[src/rtl/stream_throttle_pkg.sv]
// stream_throttle_pkg: shared mode encodings, LFSR constants and seed helpers.
package stream_throttle_pkg;

  typedef enum logic [1:0] {
    MODE_BURST  = 2'd0,
    MODE_DUTY   = 2'd1,
    MODE_RANDOM = 2'd2,
    MODE_HOLD   = 2'd3
  } mode_e;

  localparam logic [15:0] LFSR_TAPS     = 16'hB400;
  localparam logic [15:0] SEED_FALLBACK = 16'hACE1;
  localparam logic [15:0] SEED_STRIDE   = 16'h9E37;

  // Per-lane seed; an all-zero LFSR would lock up, so it falls back to a known value.
  function automatic logic [15:0] lane_seed(input logic [15:0] seed, input int unsigned lane);
    logic [15:0] s;
    s = seed ^ (16'(lane) * SEED_STRIDE);
    return (s == 16'h0000) ? SEED_FALLBACK : s;
  endfunction

  // One step of the right-shifting Galois LFSR.
  function automatic logic [15:0] lfsr_step(input logic [15:0] s);
    return (s >> 1) ^ ({16{s[0]}} & LFSR_TAPS);
  endfunction

endpackage

[src/rtl/stream_throttle_lane.sv]
// stream_throttle_lane: one lane of the shaper -- 2-entry skid buffer, valid gate
// with hold latch, per-lane LFSR and beat counter.
// Optional stall counter enabled by STREAM_THROTTLE_STALL_CNT_EN.
module stream_throttle_lane
  import stream_throttle_pkg::*;
#(
  parameter int unsigned WIDTH     = 24,
  parameter int unsigned CW        = 16,
  parameter logic [15:0] SEED_INIT = 16'hACE1
) (
  input  logic             iCLK,
  input  logic             iRST,
  input  mode_e            iMode,
  input  logic             iDutyOpen,
  input  logic [7:0]       iThresh,
  input  logic             iValid,
  output logic             oReady,
  input  logic [WIDTH-1:0] iData,
  output logic             oValid,
  input  logic             iReady,
  output logic [WIDTH-1:0] oData,
  output logic [CW-1:0]    oCount
`ifdef STREAM_THROTTLE_STALL_CNT_EN
  ,
  output logic [CW-1:0]    oStall
`endif
);

  logic [WIDTH-1:0] mem_q [2];
  logic [WIDTH-1:0] mem_d [2];
  logic             rd_ptr_q, rd_ptr_d;
  logic [1:0]       entries_q, entries_d;
  logic             ready_q, ready_d;
  logic             held_q, held_d;
  logic [15:0]      lfsr_q, lfsr_d;
  logic [CW-1:0]    count_q, count_d;
  logic             gate_open;
  logic             valid_c;
  logic             in_xfer;
  logic             out_xfer;
  logic             wr_ptr;

  // Gate selection for the current mode.
  always_comb begin
    gate_open = 1'b0;
    case (iMode)
      MODE_BURST:  gate_open = 1'b1;
      MODE_DUTY:   gate_open = iDutyOpen;
      MODE_RANDOM: gate_open = (lfsr_q[7:0] >= iThresh);
      MODE_HOLD:   gate_open = 1'b0;
      default:     gate_open = 1'b0;
    endcase
  end

  // Next-state for buffer, hold latch, LFSR and beat counter.
  always_comb begin
    valid_c   = (entries_q != 2'd0) & (gate_open | held_q);
    in_xfer   = iValid & ready_q;
    out_xfer  = valid_c & iReady;
    wr_ptr    = rd_ptr_q ^ entries_q[0];
    mem_d     = mem_q;
    rd_ptr_d  = rd_ptr_q ^ out_xfer;
    entries_d = entries_q;
    held_d    = held_q;
    lfsr_d    = lfsr_q;
    count_d   = count_q;

    if (in_xfer) mem_d[wr_ptr] = iData;

    case ({in_xfer, out_xfer})
      2'b10:   entries_d = entries_q + 2'd1;
      2'b01:   entries_d = entries_q - 2'd1;
      default: entries_d = entries_q;
    endcase
    ready_d = (entries_d != 2'd2);

    // A presented beat stays presented until it transfers.
    if (out_xfer)                held_d = 1'b0;
    else if (valid_c && !iReady) held_d = 1'b1;

    if (iMode == MODE_RANDOM) lfsr_d = lfsr_step(lfsr_q);

    if (out_xfer && (count_q != {CW{1'b1}})) count_d = count_q + CW'(1);
  end

  // Control state with synchronous active-low reset.
  always_ff @(posedge iCLK) begin
    if (!iRST) begin
      rd_ptr_q  <= 1'b0;
      entries_q <= 2'd0;
      ready_q   <= 1'b0;
      held_q    <= 1'b0;
      lfsr_q    <= SEED_INIT;
      count_q   <= '0;
    end else begin
      rd_ptr_q  <= rd_ptr_d;
      entries_q <= entries_d;
      ready_q   <= ready_d;
      held_q    <= held_d;
      lfsr_q    <= lfsr_d;
      count_q   <= count_d;
    end
  end

  // Buffer storage; contents are don't-care while empty.
  always_ff @(posedge iCLK) begin
    mem_q <= mem_d;
  end

`ifdef STREAM_THROTTLE_STALL_CNT_EN
  logic [CW-1:0] stall_q, stall_d;

  // Saturating count of cycles with a presented but unaccepted beat.
  always_comb begin
    stall_d = stall_q;
    if (valid_c && !iReady && (stall_q != {CW{1'b1}})) stall_d = stall_q + CW'(1);
  end

  // Stall counter register.
  always_ff @(posedge iCLK) begin
    if (!iRST) stall_q <= '0;
    else       stall_q <= stall_d;
  end

  assign oStall = stall_q;
`endif

  assign oReady = ready_q;
  assign oValid = valid_c;
  assign oData  = mem_q[rd_ptr_q];
  assign oCount = count_q;

endmodule

[src/rtl/stream_throttle.sv]
// stream_throttle: multi-lane valid/ready traffic shaper (burst/duty/random/hold).
// Optional per-lane stall counters enabled by STREAM_THROTTLE_STALL_CNT_EN.
module stream_throttle
  import stream_throttle_pkg::*;
#(
  parameter int unsigned NCH    = 2,
  parameter int unsigned WIDTH  = 24,
  parameter int unsigned PERIOD = 8,
  parameter int unsigned CW     = 16,
  parameter logic [15:0] SEED   = 16'hACE1
) (
  input  logic                      iCLK,
  input  logic                      iRST,
  input  logic [1:0]                iMode,
  input  logic [$clog2(PERIOD):0]   iGap,
  input  logic [7:0]                iThresh,
  input  logic [NCH-1:0]            iValid_AM,
  output logic [NCH-1:0]            oReady_AM,
  input  logic [NCH*WIDTH-1:0]      iData_AM,
  output logic [NCH-1:0]            oValid_BM,
  input  logic [NCH-1:0]            iReady_BM,
  output logic [NCH*WIDTH-1:0]      oData_BM,
  output logic [NCH*CW-1:0]         oCount
`ifdef STREAM_THROTTLE_STALL_CNT_EN
  ,
  output logic [NCH*CW-1:0]         oStall
`endif
);

  localparam int unsigned DCW = $clog2(PERIOD);
  localparam int unsigned GW  = DCW + 1;

  logic [DCW-1:0] duty_q, duty_d;
  logic           duty_open;

  // Shared free-running duty counter, wraps at PERIOD-1.
  always_comb begin
    duty_d    = (duty_q == DCW'(PERIOD - 1)) ? '0 : duty_q + DCW'(1);
    duty_open = (GW'(duty_q) >= iGap);
  end

  // Duty counter register.
  always_ff @(posedge iCLK) begin
    if (!iRST) duty_q <= '0;
    else       duty_q <= duty_d;
  end

  for (genvar k = 0; k < NCH; k++) begin : g_lane
    stream_throttle_lane #(
      .WIDTH     (WIDTH),
      .CW        (CW),
      .SEED_INIT (lane_seed(SEED, k))
    ) u_lane (
      .iCLK      (iCLK),
      .iRST      (iRST),
      .iMode     (mode_e'(iMode)),
      .iDutyOpen (duty_open),
      .iThresh   (iThresh),
      .iValid    (iValid_AM[k]),
      .oReady    (oReady_AM[k]),
      .iData     (iData_AM[k*WIDTH +: WIDTH]),
      .oValid    (oValid_BM[k]),
      .iReady    (iReady_BM[k]),
      .oData     (oData_BM[k*WIDTH +: WIDTH]),
      .oCount    (oCount[k*CW +: CW])
`ifdef STREAM_THROTTLE_STALL_CNT_EN
      ,
      .oStall    (oStall[k*CW +: CW])
`endif
    );
  end

endmodule
[config.mk]
export PLATFORM = ihp-sg13g2
export DESIGN_NAME = stream_throttle
export DESIGN_NICKNAME = d
export VERILOG_FILES = /design/src/rtl/stream_throttle_pkg.sv /design/src/rtl/stream_throttle_lane.sv /design/src/rtl/stream_throttle.sv
export SDC_FILE = /design/constraint.sdc
export NUM_CORES = 1
export LEC_CHECK = 0
export ABC_AREA = 1
export BUFFER_PORTS_ARGS = -buffer_cell sg13g2_buf_2
export CAP_MARGIN = 20
export CORE_MARGIN = 20
export CORE_UTILIZATION = 45
export CTS_BUF_LIST = sg13g2_buf_4
export DETAILED_ROUTE_END_ITERATION = 10
export GPL_ROUTABILITY_DRIVEN = 1
export HOLD_SLACK_MARGIN = 0.03
export PLACE_DENSITY = 0.73
export SETUP_SLACK_MARGIN = 0.1
export SLEW_MARGIN = 40
export SYNTH_ARGS = -nofsm -noshare
export SYNTH_HDL_FRONTEND = slang
export SYNTH_HIERARCHICAL = 1
export SYNTH_SLANG_ARGS = --single-unit
[constraint.sdc]
create_clock -name iCLK -period 2.4 [get_ports iCLK]
set_input_delay 0.24 -clock iCLK [delete_from_list [all_inputs] [get_ports iCLK]]
set_output_delay 0.24 -clock iCLK [all_outputs]
set_load 0.01 [all_outputs]
==> results.sh, run 1 <==
export IMPL_first_pass_iters=4
export IMPL_setup_viol=0
export IMPL_cts_root_buf="buf_4"
export IMPL_routed_wl_um=27200
export IMPL_reg2reg_depth=17
export IMPL_diodes=0
export IMPL_clk_latency_ns=0.40
export IMPL_worst_slew_pin_slew_ns=0.292
export IMPL_hp_class="input pin to flip-flop"
export IMPL_vias=6782
export IMPL_fin_cells=1356
export IMPL_groute_usage_overall_pct=7.26
export IMPL_min_period_over_period_pct=85.6
export IMPL_ys_seq_area_share_pct=56.8
export IMPL_cp_common_cell="nand2_2"
export IMPL_cts_sinks=173
export IMPL_num_rows=47
export IMPL_wl_metal4_um=457
export IMPL_holdWs_ns=0.0823
export IMPL_hpwl_um=20500
export IMPL_power_leakage_nw=909
export IMPL_clk_pin_slew_worst_paths_ns=0.04
export IMPL_place_area_um2=17600
export IMPL_die_y_um=222
export IMPL_final_nets=1413
export IMPL_synth_seq_cells=173
export IMPL_netlist_area_um2=14900
export IMPL_gp_congestion=0.529
export IMPL_layout_area_seq_um2=8480
export IMPL_synth_cells=903
export IMPL_crit_start="g_lane[1].u_lane/oCount[0]$_SDFFE_PN0P_"
export IMPL_grt_antenna_before_repair=0
export IMPL_dp_worst_setup_slack_ns=0.306
export IMPL_cp_arrival_ns=2.33
export IMPL_slew_headroom_pct=88.4
export IMPL_start_util_pct=46.3
export IMPL_r2r_end="g_lane[1].u_lane/oCount[10]$_SDFFE_PN0P_"
export IMPL_hold_viol=0
export IMPL_fillers=1757
export IMPL_fin_ws_ns=0.347
export IMPL_rsz0062_at_grt="false"
export IMPL_drcViolationCount=0
export IMPL_grt_pass1_vias=6972
export IMPL_drtIter0Drc=277
export IMPL_hp_start="iData_AM[22]"
export IMPL_yosysTopAreaCellShare_pct=56.8
export IMPL_ys_types=28
export IMPL_die_w_um=222
export IMPL_grt_max_degree=17
export IMPL_synth_common_cells="dfrbpq_1 (173), nand2_1 (159), o21ai_1 (143)"
export IMPL_p_per_area_nw_per_um2=455
export IMPL_io_buffers=151
export IMPL_drive_gt1_share_pct=17.3
export IMPL_endpoint_kind="flip-flop"
export IMPL_drv_cap=0
export IMPL_outcome="finished, violations left"
export IMPL_wl_per_cell_um=20.0
export IMPL_antenna_left=0
export IMPL_netlist_top_cells_area="dfrbpq_1 (57%), o21ai_1 (8.7%), nand2_1 (7.7%)"
export IMPL_min_period_ns=2.05
export IMPL_critPathKind="flip-flop to flip-flop"
export IMPL_syn2layout_area_growth_pct=28.8
export IMPL_die_area_um2=49300
export IMPL_required_ns=2.67
export IMPL_violations="max-fanout violations"
export IMPL_ir_drop_uv=5500
export IMPL_synth_flop_cell="dfrbpq_1"
export IMPL_cts_htree_levels=5
export IMPL_wirelength_metal2_um=15200
export IMPL_well_tap_count=0
export IMPL_crit_chain="nand3_1 -> nor2_2 -> nand2_2 -> nor2b_2 -> nand2_2 -> nor3_2 -> nand2_2 -> inv_2 -> nand3_1 -> nand2b_2 -> nor3_2 -> nand2_2 -> nand2_2 -> buf_1 -> nor2_1 -> nor2_1 -> nor2_1"
export IMPL_avgSynthCellArea_um2=16.5
export IMPL_cts_tree="built"
export IMPL_multi_input_area_um2=5490
export IMPL_rrSetupSlack_ns=0.35
export IMPL_place_inst=1245
export IMPL_setup_tns_ns=0
export IMPL_fin_skew_ns=0.0159
export IMPL_worstSetupStartpointType="flip-flop"
export IMPL_core_area_um2=32200
export IMPL_cts_path_max_buffers=3
export IMPL_reg2reg_from="g_lane[1].u_lane/oCount[0]$_SDFFE_PN0P_"
export IMPL_top_layer_used="Metal4"
export IMPL_max_stage_delay_ns=0.22
export IMPL_fin_area_um2=19200
export IMPL_setup_worst_path_end="g_lane[1].u_lane/oCount[10]$_SDFFE_PN0P_"
export IMPL_yosys_warnings=5
export IMPL_metal3_length_um=11600
export IMPL_cp_max_fo=8
export IMPL_drv_slew=0
export IMPL_fanout_violations=1
export IMPL_grt_pass1_wl_um=42400
export IMPL_synth_most_common_cell="dfrbpq_1"
export IMPL_max_freq_mhz=487
export IMPL_grt_ovfl_total=0
export IMPL_yosysTopAreaCell="dfrbpq_1"
export IMPL_vias_per_cell=5.00
export IMPL_cp_slowest_cell="dfrbpq_1"
export IMPL_cts_buffers=49
export IMPL_num_io_pins=152
## per-stage QoR
| step | total power [mW] | util (%) |
|---|---|---|
| floorplan | 6.52 | - |
| global placement | 7.23 | 54.7 |
| detailed placement | 7.28 | 54.7 |
| CTS | 8.80 | 59.2 |
| global route | 9.22 | 59.6 |
| finish | 8.75 | 59.6 |
## layer usage
| metal | GRT usage, % | up-vias |
|---|---|---|
| Metal2 | 18.4 | 2913 |
| Metal3 | 11.4 | 83 |
| Metal1 | - | 3786 |
| Metal5 | 0 | - |
| Metal4 | 0.0540 | 0 |
## worst min path at each step
| stage | end | slack (ns) | depth (start not counted) |
|---|---|---|---|
| 2_1_floorplan | duty_q[0]$_SDFF_PP0_ | 0.26 | 1 |
| 3_3_place_gp | duty_q[0]$_SDFF_PP0_ | 0.28 | 1 |
| 3_5_place_dp | duty_q[0]$_SDFF_PP0_ | 0.28 | 1 |
| 4_1_cts | g_lane[0].u_lane/mem_q[7]$_DFFE_PP_ | 0.03 | 3 |
| 5_1_grt | g_lane[0].u_lane/mem_q[22]$_DFFE_PP_ | 0.03 | 3 |
| 6_report | g_lane[0].u_lane/mem_q[46]$_DFFE_PP_ | 0.08 | 3 |
## repair_timing
| item | in CTS | in global routing |
|---|---|---|
| hold endpoints to repair | 66 | 15 |
| hold buffers | 40 | 8 |
| gates resized for setup | 0 | 1 |
| endpoints found under the setup margin | 0 | 7 |
| setup buffers | 0 | 1 |
## sequential cells by signal (all words and copies together), names as in the netlist
signal / count
g_lane.u_lane/oReady: 2
g_lane.u_lane/held_q: 2
g_lane.u_lane/rd_ptr_q: 2
g_lane.u_lane/oCount: 32
g_lane.u_lane/entries_q: 4
duty_q: 3
g_lane.u_lane/lfsr_q: 32
g_lane.u_lane/mem_q: 96
## placed cells by master (no fill, tap or decap), types with 3 or more instances in the layout
cell type      count
nand2b_1          15
buf_2            153
buf_4             49
nor2b_1            8
a22oi_1            7
nor3_2             5
dfrbpq_1         173
mux2_1            48
a21oi_1           60
inv_1            122
nand3_1           24
xnor2_1           13
tiehi            173
nand2_2           12
buf_1             58
nor3_1             7
nor2_1            54
o21ai_1          143
xor2_1             3
nor2_2             7
dlygate4sd3_1     48
nor2b_2            4
nand2_1          159
## layout make-up
type	count	area share (%)
multi-input cells	577	28.6
clock buffers	49	3.70
flip-flops and latches	173	44.1
tie cells	173	6.53
inverters	112	3.22
clock inverters	13	0.368
repair buffers	259	13.5
## power by group
group | total (mW) | switching (mW) | internal [mW]
clock | 1.47 | 0.706 | 0.763
combinational | 1.99 | 1.05 | 0.941
sequential | 5.29 | 0.277 | 5.02
total | 8.75 | 2.03 | 6.72
## kinds of logic (layout without fill, tap and decap cells)
logic type      count (synthesis)  after routing  synth area share, %
mux                            48             48                 5.84
flops                         173            173                 56.8
buf+inv                       150            433                 6.24
simple gates                  303            303                 16.6
other cells                     3            173                0.146
xor+xnor                       16             16                 1.56
compound gates                210            210                 12.9
## worst max-delay path: cells and delay by family, from the launching register on
kind,cells,cell delay (ns)
AND/OR/NAND/NOR,15,1.51
flip-flops,1,0.22
buffers and inverters,2,0.22
Power figures use the tool's default switching activity.
==> run 2, diff against run 1 <==
==> constraint.sdc (replaced) <==
create_clock -name iCLK -period 2.32 [get_ports iCLK]
set_input_delay 0.232 -clock iCLK [delete_from_list [all_inputs] [get_ports iCLK]]
set_output_delay 0.232 -clock iCLK [all_outputs]
set_load 0.01 [all_outputs]
==> results.sh, run 2 (synthesis gave the netlist of run 1 again) <==
export IMPL_cts_path_max_buffers=3
export IMPL_outcome="finished, violations left"
export IMPL_p_per_area_nw_per_um2=471
export IMPL_num_rows=47
export IMPL_worst_slew_pin_slew_ns=0.290
export IMPL_worstSetupStartpointType="flip-flop"
export IMPL_fin_cells=1356
export IMPL_violations="max-fanout violations"
export IMPL_max_freq_mhz=504
export IMPL_drv_cap=0
export IMPL_grt_ovfl_total=0
export IMPL_hp_class="input pin to flip-flop"
export IMPL_hpwl_um=20500
export IMPL_fin_area_um2=19200
export IMPL_diodes=0
export IMPL_grt_max_degree=17
export IMPL_first_pass_iters=4
export IMPL_power_leakage_nw=923
export IMPL_ir_drop_uv=7900
export IMPL_gp_congestion=0.526
export IMPL_crit_start="g_lane[1].u_lane/oCount[0]$_SDFFE_PN0P_"
export IMPL_cp_arrival_ns=2.25
export IMPL_vias_per_cell=5.03
export IMPL_reg2reg_from="g_lane[1].u_lane/oCount[0]$_SDFFE_PN0P_"
export IMPL_cp_max_fo=8
export IMPL_well_tap_count=0
export IMPL_groute_usage_overall_pct=7.32
export IMPL_dp_worst_setup_slack_ns=0.261
export IMPL_drtIter0Drc=258
export IMPL_critPathKind="flip-flop to flip-flop"
export IMPL_min_period_over_period_pct=85.5
export IMPL_hp_start="iRST"
export IMPL_required_ns=2.59
export IMPL_clk_latency_ns=0.40
export IMPL_setup_viol=0
export IMPL_setup_tns_ns=0
export IMPL_cts_htree_levels=5
export IMPL_fin_ws_ns=0.337
export IMPL_antenna_left=0
export IMPL_clk_pin_slew_worst_paths_ns=0.04
export IMPL_cts_tree="built"
export IMPL_io_buffers=151
export IMPL_drive_gt1_share_pct=17.3
export IMPL_cts_buffers=49
export IMPL_cts_root_buf="buf_4"
export IMPL_top_register="g_lane.u_lane/mem_q"
export IMPL_vias=6823
export IMPL_grt_antenna_before_repair=0
export IMPL_drcViolationCount=0
export IMPL_slew_headroom_pct=88.4
export IMPL_endpoint_kind="flip-flop"
export IMPL_fanout_violations=1
export IMPL_min_period_ns=1.98
export IMPL_grt_pass1_vias=6923
export IMPL_place_inst=1245
export IMPL_place_area_um2=17600
export IMPL_rsz0062_at_grt="false"
export IMPL_routed_wl_um=27200
export IMPL_die_area_um2=49300
export IMPL_num_io_pins=152
export IMPL_fin_skew_ns=0.0105
export IMPL_die_y_um=222
export IMPL_most_common_layout_cells="dfrbpq_1 (173), tiehi (173), nand2_1 (159)"
export IMPL_wl_per_cell_um=20.0
export IMPL_start_util_pct=46.3
export IMPL_syn2layout_area_growth_pct=28.8
export IMPL_largest_reg_flops=96
export IMPL_hold_viol=0
export IMPL_final_nets=1413
export IMPL_core_area_um2=32200
export IMPL_cts_sinks=173
export IMPL_drv_slew=0
export IMPL_grt_pass1_wl_um=42700
export IMPL_die_w_um=222
[run 2: cell counts in the layout (fill, tap and decap cells not counted)]
No cell type changed its count.
[run 2: path summary, 6_finish.rpt]
path | end | slack [ns] | cells past startpoint
worst min-delay path | g_lane[1].u_lane/entries_q[1]$_SDFF_PN0_ | 0.1 | 3
worst min register to register | g_lane[0].u_lane/mem_q[10]$_DFFE_PP_ | 0.29 | 2
worst max-delay path | g_lane[1].u_lane/oCount[0]$_SDFFE_PN0P_ | 0.34 | 16
worst max register to register | g_lane[1].u_lane/oCount[0]$_SDFFE_PN0P_ | 0.34 | 16
[run 2: per-layer routing]
layer / GRT usage, % / vias up / routed length [um]
Metal3: 11.4 / 102 / 11700
Metal1: - / 3792 / -
Metal2: 18.5 / 2920 / 14900
Metal5: 0 / - / 27
Metal4: 0.144 / 9 / 530
[run 2: area by class of cell]
| class | instances | area [um2] |
|---|---|---|
| Clock inverter | 13 | 70.8 |
| Inverter | 112 | 619 |
| Timing Repair Buffer | 259 | 2590 |
| Fill cell | 1690 | 13000 |
| Sequential cell | 173 | 8480 |
| Tie cell | 173 | 1260 |
| Clock buffer | 49 | 711 |
| Multi-Input combinational cell | 577 | 5490 |
[run 2: worst max-delay path, stage by stage (launching register included)]
cell and delay, ns:
dfrbpq_1 0.23, nand3_1 0.14, nor2_2 0.09, nand2_2 0.08, nor2b_2 0.07, nand2_2 0.09, nor3_2 0.11, nand2_2 0.09
inv_2 0.04, nand3_1 0.11, nand2b_2 0.17, nor3_2 0.13, nand2_2 0.13, nand2_2 0.10, buf_2 0.14, nor2b_1 0.06
nor3_1 0.10
[run 2: where the power goes]
part / switching (mW) / internal, mW / total [mW]
clock: 0.736 / 0.789 / 1.53
sequential: 0.293 / 5.19 / 5.48
combinational: 1.08 / 0.971 / 2.05
total: 2.10 / 6.95 / 9.05
[run 2: repair_timing]
item,in CTS,in global routing
endpoints found under the hold margin,92,0
hold buffers,48,0
setup endpoints to repair,0,11
setup buffers,0,1
gates resized for setup,0,2
[run 2: per-stage QoR]
| stage | hold WS, ns | power, mW | utilization [%] |
|---|---|---|---|
| floorplan | 0.255 | 6.74 | - |
| global placement | 0.276 | 7.47 | 54.7 |
| detailed placement | 0.280 | 7.53 | 54.7 |
| CTS | 0.0824 | 9.11 | 59.6 |
| global route | 0.0740 | 9.54 | 59.6 |
| finish | 0.0997 | 9.05 | 59.6 |
==> run 3, diff against run 2 <==
--- a/config.mk
+++ b/config.mk
@@ -6,7 +6,7 @@
 export NUM_CORES = 1
 export LEC_CHECK = 0
 export ABC_AREA = 1
-export BUFFER_PORTS_ARGS = -buffer_cell sg13g2_buf_2
+export BUFFER_PORTS_ARGS = -buffer_cell sg13g2_buf_4
 export CAP_MARGIN = 20
 export CORE_MARGIN = 20
 export CORE_UTILIZATION = 45
==> results.sh, run 3 (synthesis gave the netlist of run 1 again) <==
export IMPL_hpwl_um=21300
export IMPL_fin_skew_ns=0.0136
export IMPL_critPathKind="flip-flop to flip-flop"
export IMPL_diodes=0
export IMPL_routed_wl_um=27800
export IMPL_well_tap_count=0
export IMPL_most_common_layout_cells="buf_4 (200), dfrbpq_1 (173), tiehi (173)"
export IMPL_die_w_um=222
export IMPL_cts_buffers=49
export IMPL_grt_pass1_wl_um=44000
export IMPL_cts_htree_levels=5
export IMPL_ir_drop_uv=4920
export IMPL_io_buffers=151
export IMPL_num_io_pins=152
export IMPL_setup_viol=0
export IMPL_required_ns=2.58
export IMPL_violations="max-fanout violations"
export IMPL_worst_slew_pin_slew_ns=0.304
export IMPL_reg2reg_depth=16
export IMPL_cts_tree="built"
export IMPL_wl_per_cell_um=20.5
export IMPL_groute_usage_overall_pct=7.54
export IMPL_die_y_um=222
export IMPL_first_pass_iters=4
export IMPL_drive_gt1_share_pct=17.3
export IMPL_core_area_um2=32200
export IMPL_cts_path_max_buffers=3
export IMPL_antenna_left=0
export IMPL_clk_pin_slew_worst_paths_ns=0.05
export IMPL_reg2reg_from="g_lane[1].u_lane/oCount[1]$_SDFFE_PN0P_"
export IMPL_layout_commonest_cell="buf_4"
export IMPL_p_per_area_nw_per_um2=464
export IMPL_postCtsSetupBuffers=0
export IMPL_hp_class="input pin to flip-flop"
export IMPL_fanout_violations=1
export IMPL_grt_max_degree=17
export IMPL_grt_pass1_vias=7140
export IMPL_vias=6781
export IMPL_finalPower_mw=9.31
export IMPL_r2r_end="g_lane[1].u_lane/oCount[2]$_SDFFE_PN0P_"
export IMPL_setup_worst_path_end="g_lane[1].u_lane/oCount[2]$_SDFFE_PN0P_"
export IMPL_grt_ovfl_total=0
export IMPL_cp_max_fo=8
export IMPL_slew_headroom_pct=87.9
export IMPL_endpoint_kind="flip-flop"
export IMPL_drcViolationCount=0
export IMPL_crit_start="g_lane[1].u_lane/oCount[1]$_SDFFE_PN0P_"
export IMPL_outcome="finished, violations left"
export IMPL_min_period_over_period_pct=88.4
export IMPL_cts_sinks=173
export IMPL_vias_per_cell=5.00
export IMPL_die_area_um2=49300
export IMPL_largest_reg_flops=96
export IMPL_worstSetupStartpointType="flip-flop"
export IMPL_max_freq_mhz=488
export IMPL_rsz0062_at_grt="true"
export IMPL_grt_antenna_before_repair=0
export IMPL_final_core_util_pct=62.2
export IMPL_drv_slew=0
export IMPL_num_rows=47
export IMPL_clk_latency_ns=0.40
export IMPL_drv_cap=0
export IMPL_start_util_pct=46.3
export IMPL_cp_arrival_ns=2.31
export IMPL_drtIter0Drc=234
export IMPL_gp_congestion=0.525
export IMPL_final_nets=1414
export IMPL_setup_tns_ns=0
export IMPL_hold_viol=0
export IMPL_rrSetupSlack_ns=0.27
export IMPL_min_period_ns=2.05
export IMPL_top_register="g_lane.u_lane/mem_q"
export IMPL_cts_root_buf="buf_4"
export IMPL_power_leakage_nw=885
export IMPL_syn2layout_area_growth_pct=34.4
==> run 3: cell count changes in the layout (fill, tap and decap cells not counted), sizes merged <==
| cell | delta |
|---|---|
| dlygate4sd3 | +1 |
==> run 3: final cells by class <==
type | count | area (um2)
clock buffer | 49 | 711
clock inverter | 13 | 70.8
fill | 1677 | 12200
inverter | 112 | 619
multi-input combinational | 577 | 5490
sequential | 173 | 8480
tie | 173 | 1260
timing repair buffer | 260 | 3430
==> run 3: layer usage <==
metal	part of all wire [%]	global-route usage, %	wire length, um	up-vias
Metal5	0	0	0	-
Metal3	43	11.8	11900	54
Metal4	1.4	0.108	386	0
Metal1	-	-	-	3779
Metal2	56	19.1	15500	2948
==> run 3: worst min-delay path by stage <==
| stage | to | slack (ns) | start | cells past startpoint |
|---|---|---|---|---|
| final | g_lane[0].u_lane/rd_ptr_q$_SDFF_PN0_ | 0.15 | iReady_BM[0] | 4 |
| after global routing | g_lane[0].u_lane/rd_ptr_q$_SDFF_PN0_ | 0.11 | iReady_BM[0] | 4 |
| after CTS | g_lane[1].u_lane/mem_q[38]$_DFFE_PP_ | 0.03 | iData_AM[38] | 3 |
| after detailed placement | duty_q[0]$_SDFF_PP0_ | 0.28 | duty_q[0]$_SDFF_PP0_ | 1 |
| after global placement | duty_q[0]$_SDFF_PP0_ | 0.27 | duty_q[0]$_SDFF_PP0_ | 1 |
| after floorplan | duty_q[0]$_SDFF_PP0_ | 0.26 | duty_q[0]$_SDFF_PP0_ | 1 |
==> run 3: timing repair <==
item                                    CTS  global route
gates resized for setup                   0             2
hold endpoints to repair                 89             4
endpoints found under the setup margin    0            10
hold buffers                             47             2
==> run 3: critical path, stage by stage, from the launching register on <==
cell      delay (ns)
dfrbpq_1        0.23
nand3_1         0.16
nor2_2          0.09
nand2_2         0.08
nor2b_2         0.07
nand2_2         0.09
nor3_2          0.13
nand2_2         0.09
inv_2           0.04
nand3_1         0.10
nand2b_2        0.17
nor3_2          0.13
nand2_2         0.13
nand2_2         0.11
buf_2           0.15
o21ai_1         0.07
nor2_1          0.08
==> run 3: through the flow <==
step / cells / area, um2 / hold WS [ns] / worst slack [ns]
after floorplan: 1073 / 16200 / 0.255 / 0.591
after global placement: 1246 / 18500 / 0.267 / 0.340
after detailed placement: 1246 / 18500 / 0.277 / 0.261
after CTS: 1355 / 20000 / 0.0303 / 0.238
after global routing: 1357 / 20100 / 0.106 / 0.0995
final: 1357 / 20100 / 0.150 / 0.269
==> run 3: report_power, final <==
part           total (mW)  switching [mW]  internal, mW
Combinational        2.31            1.11          1.20
Clock                1.52           0.733         0.789
Sequential           5.48           0.289          5.19
Total                9.31            2.13          7.18
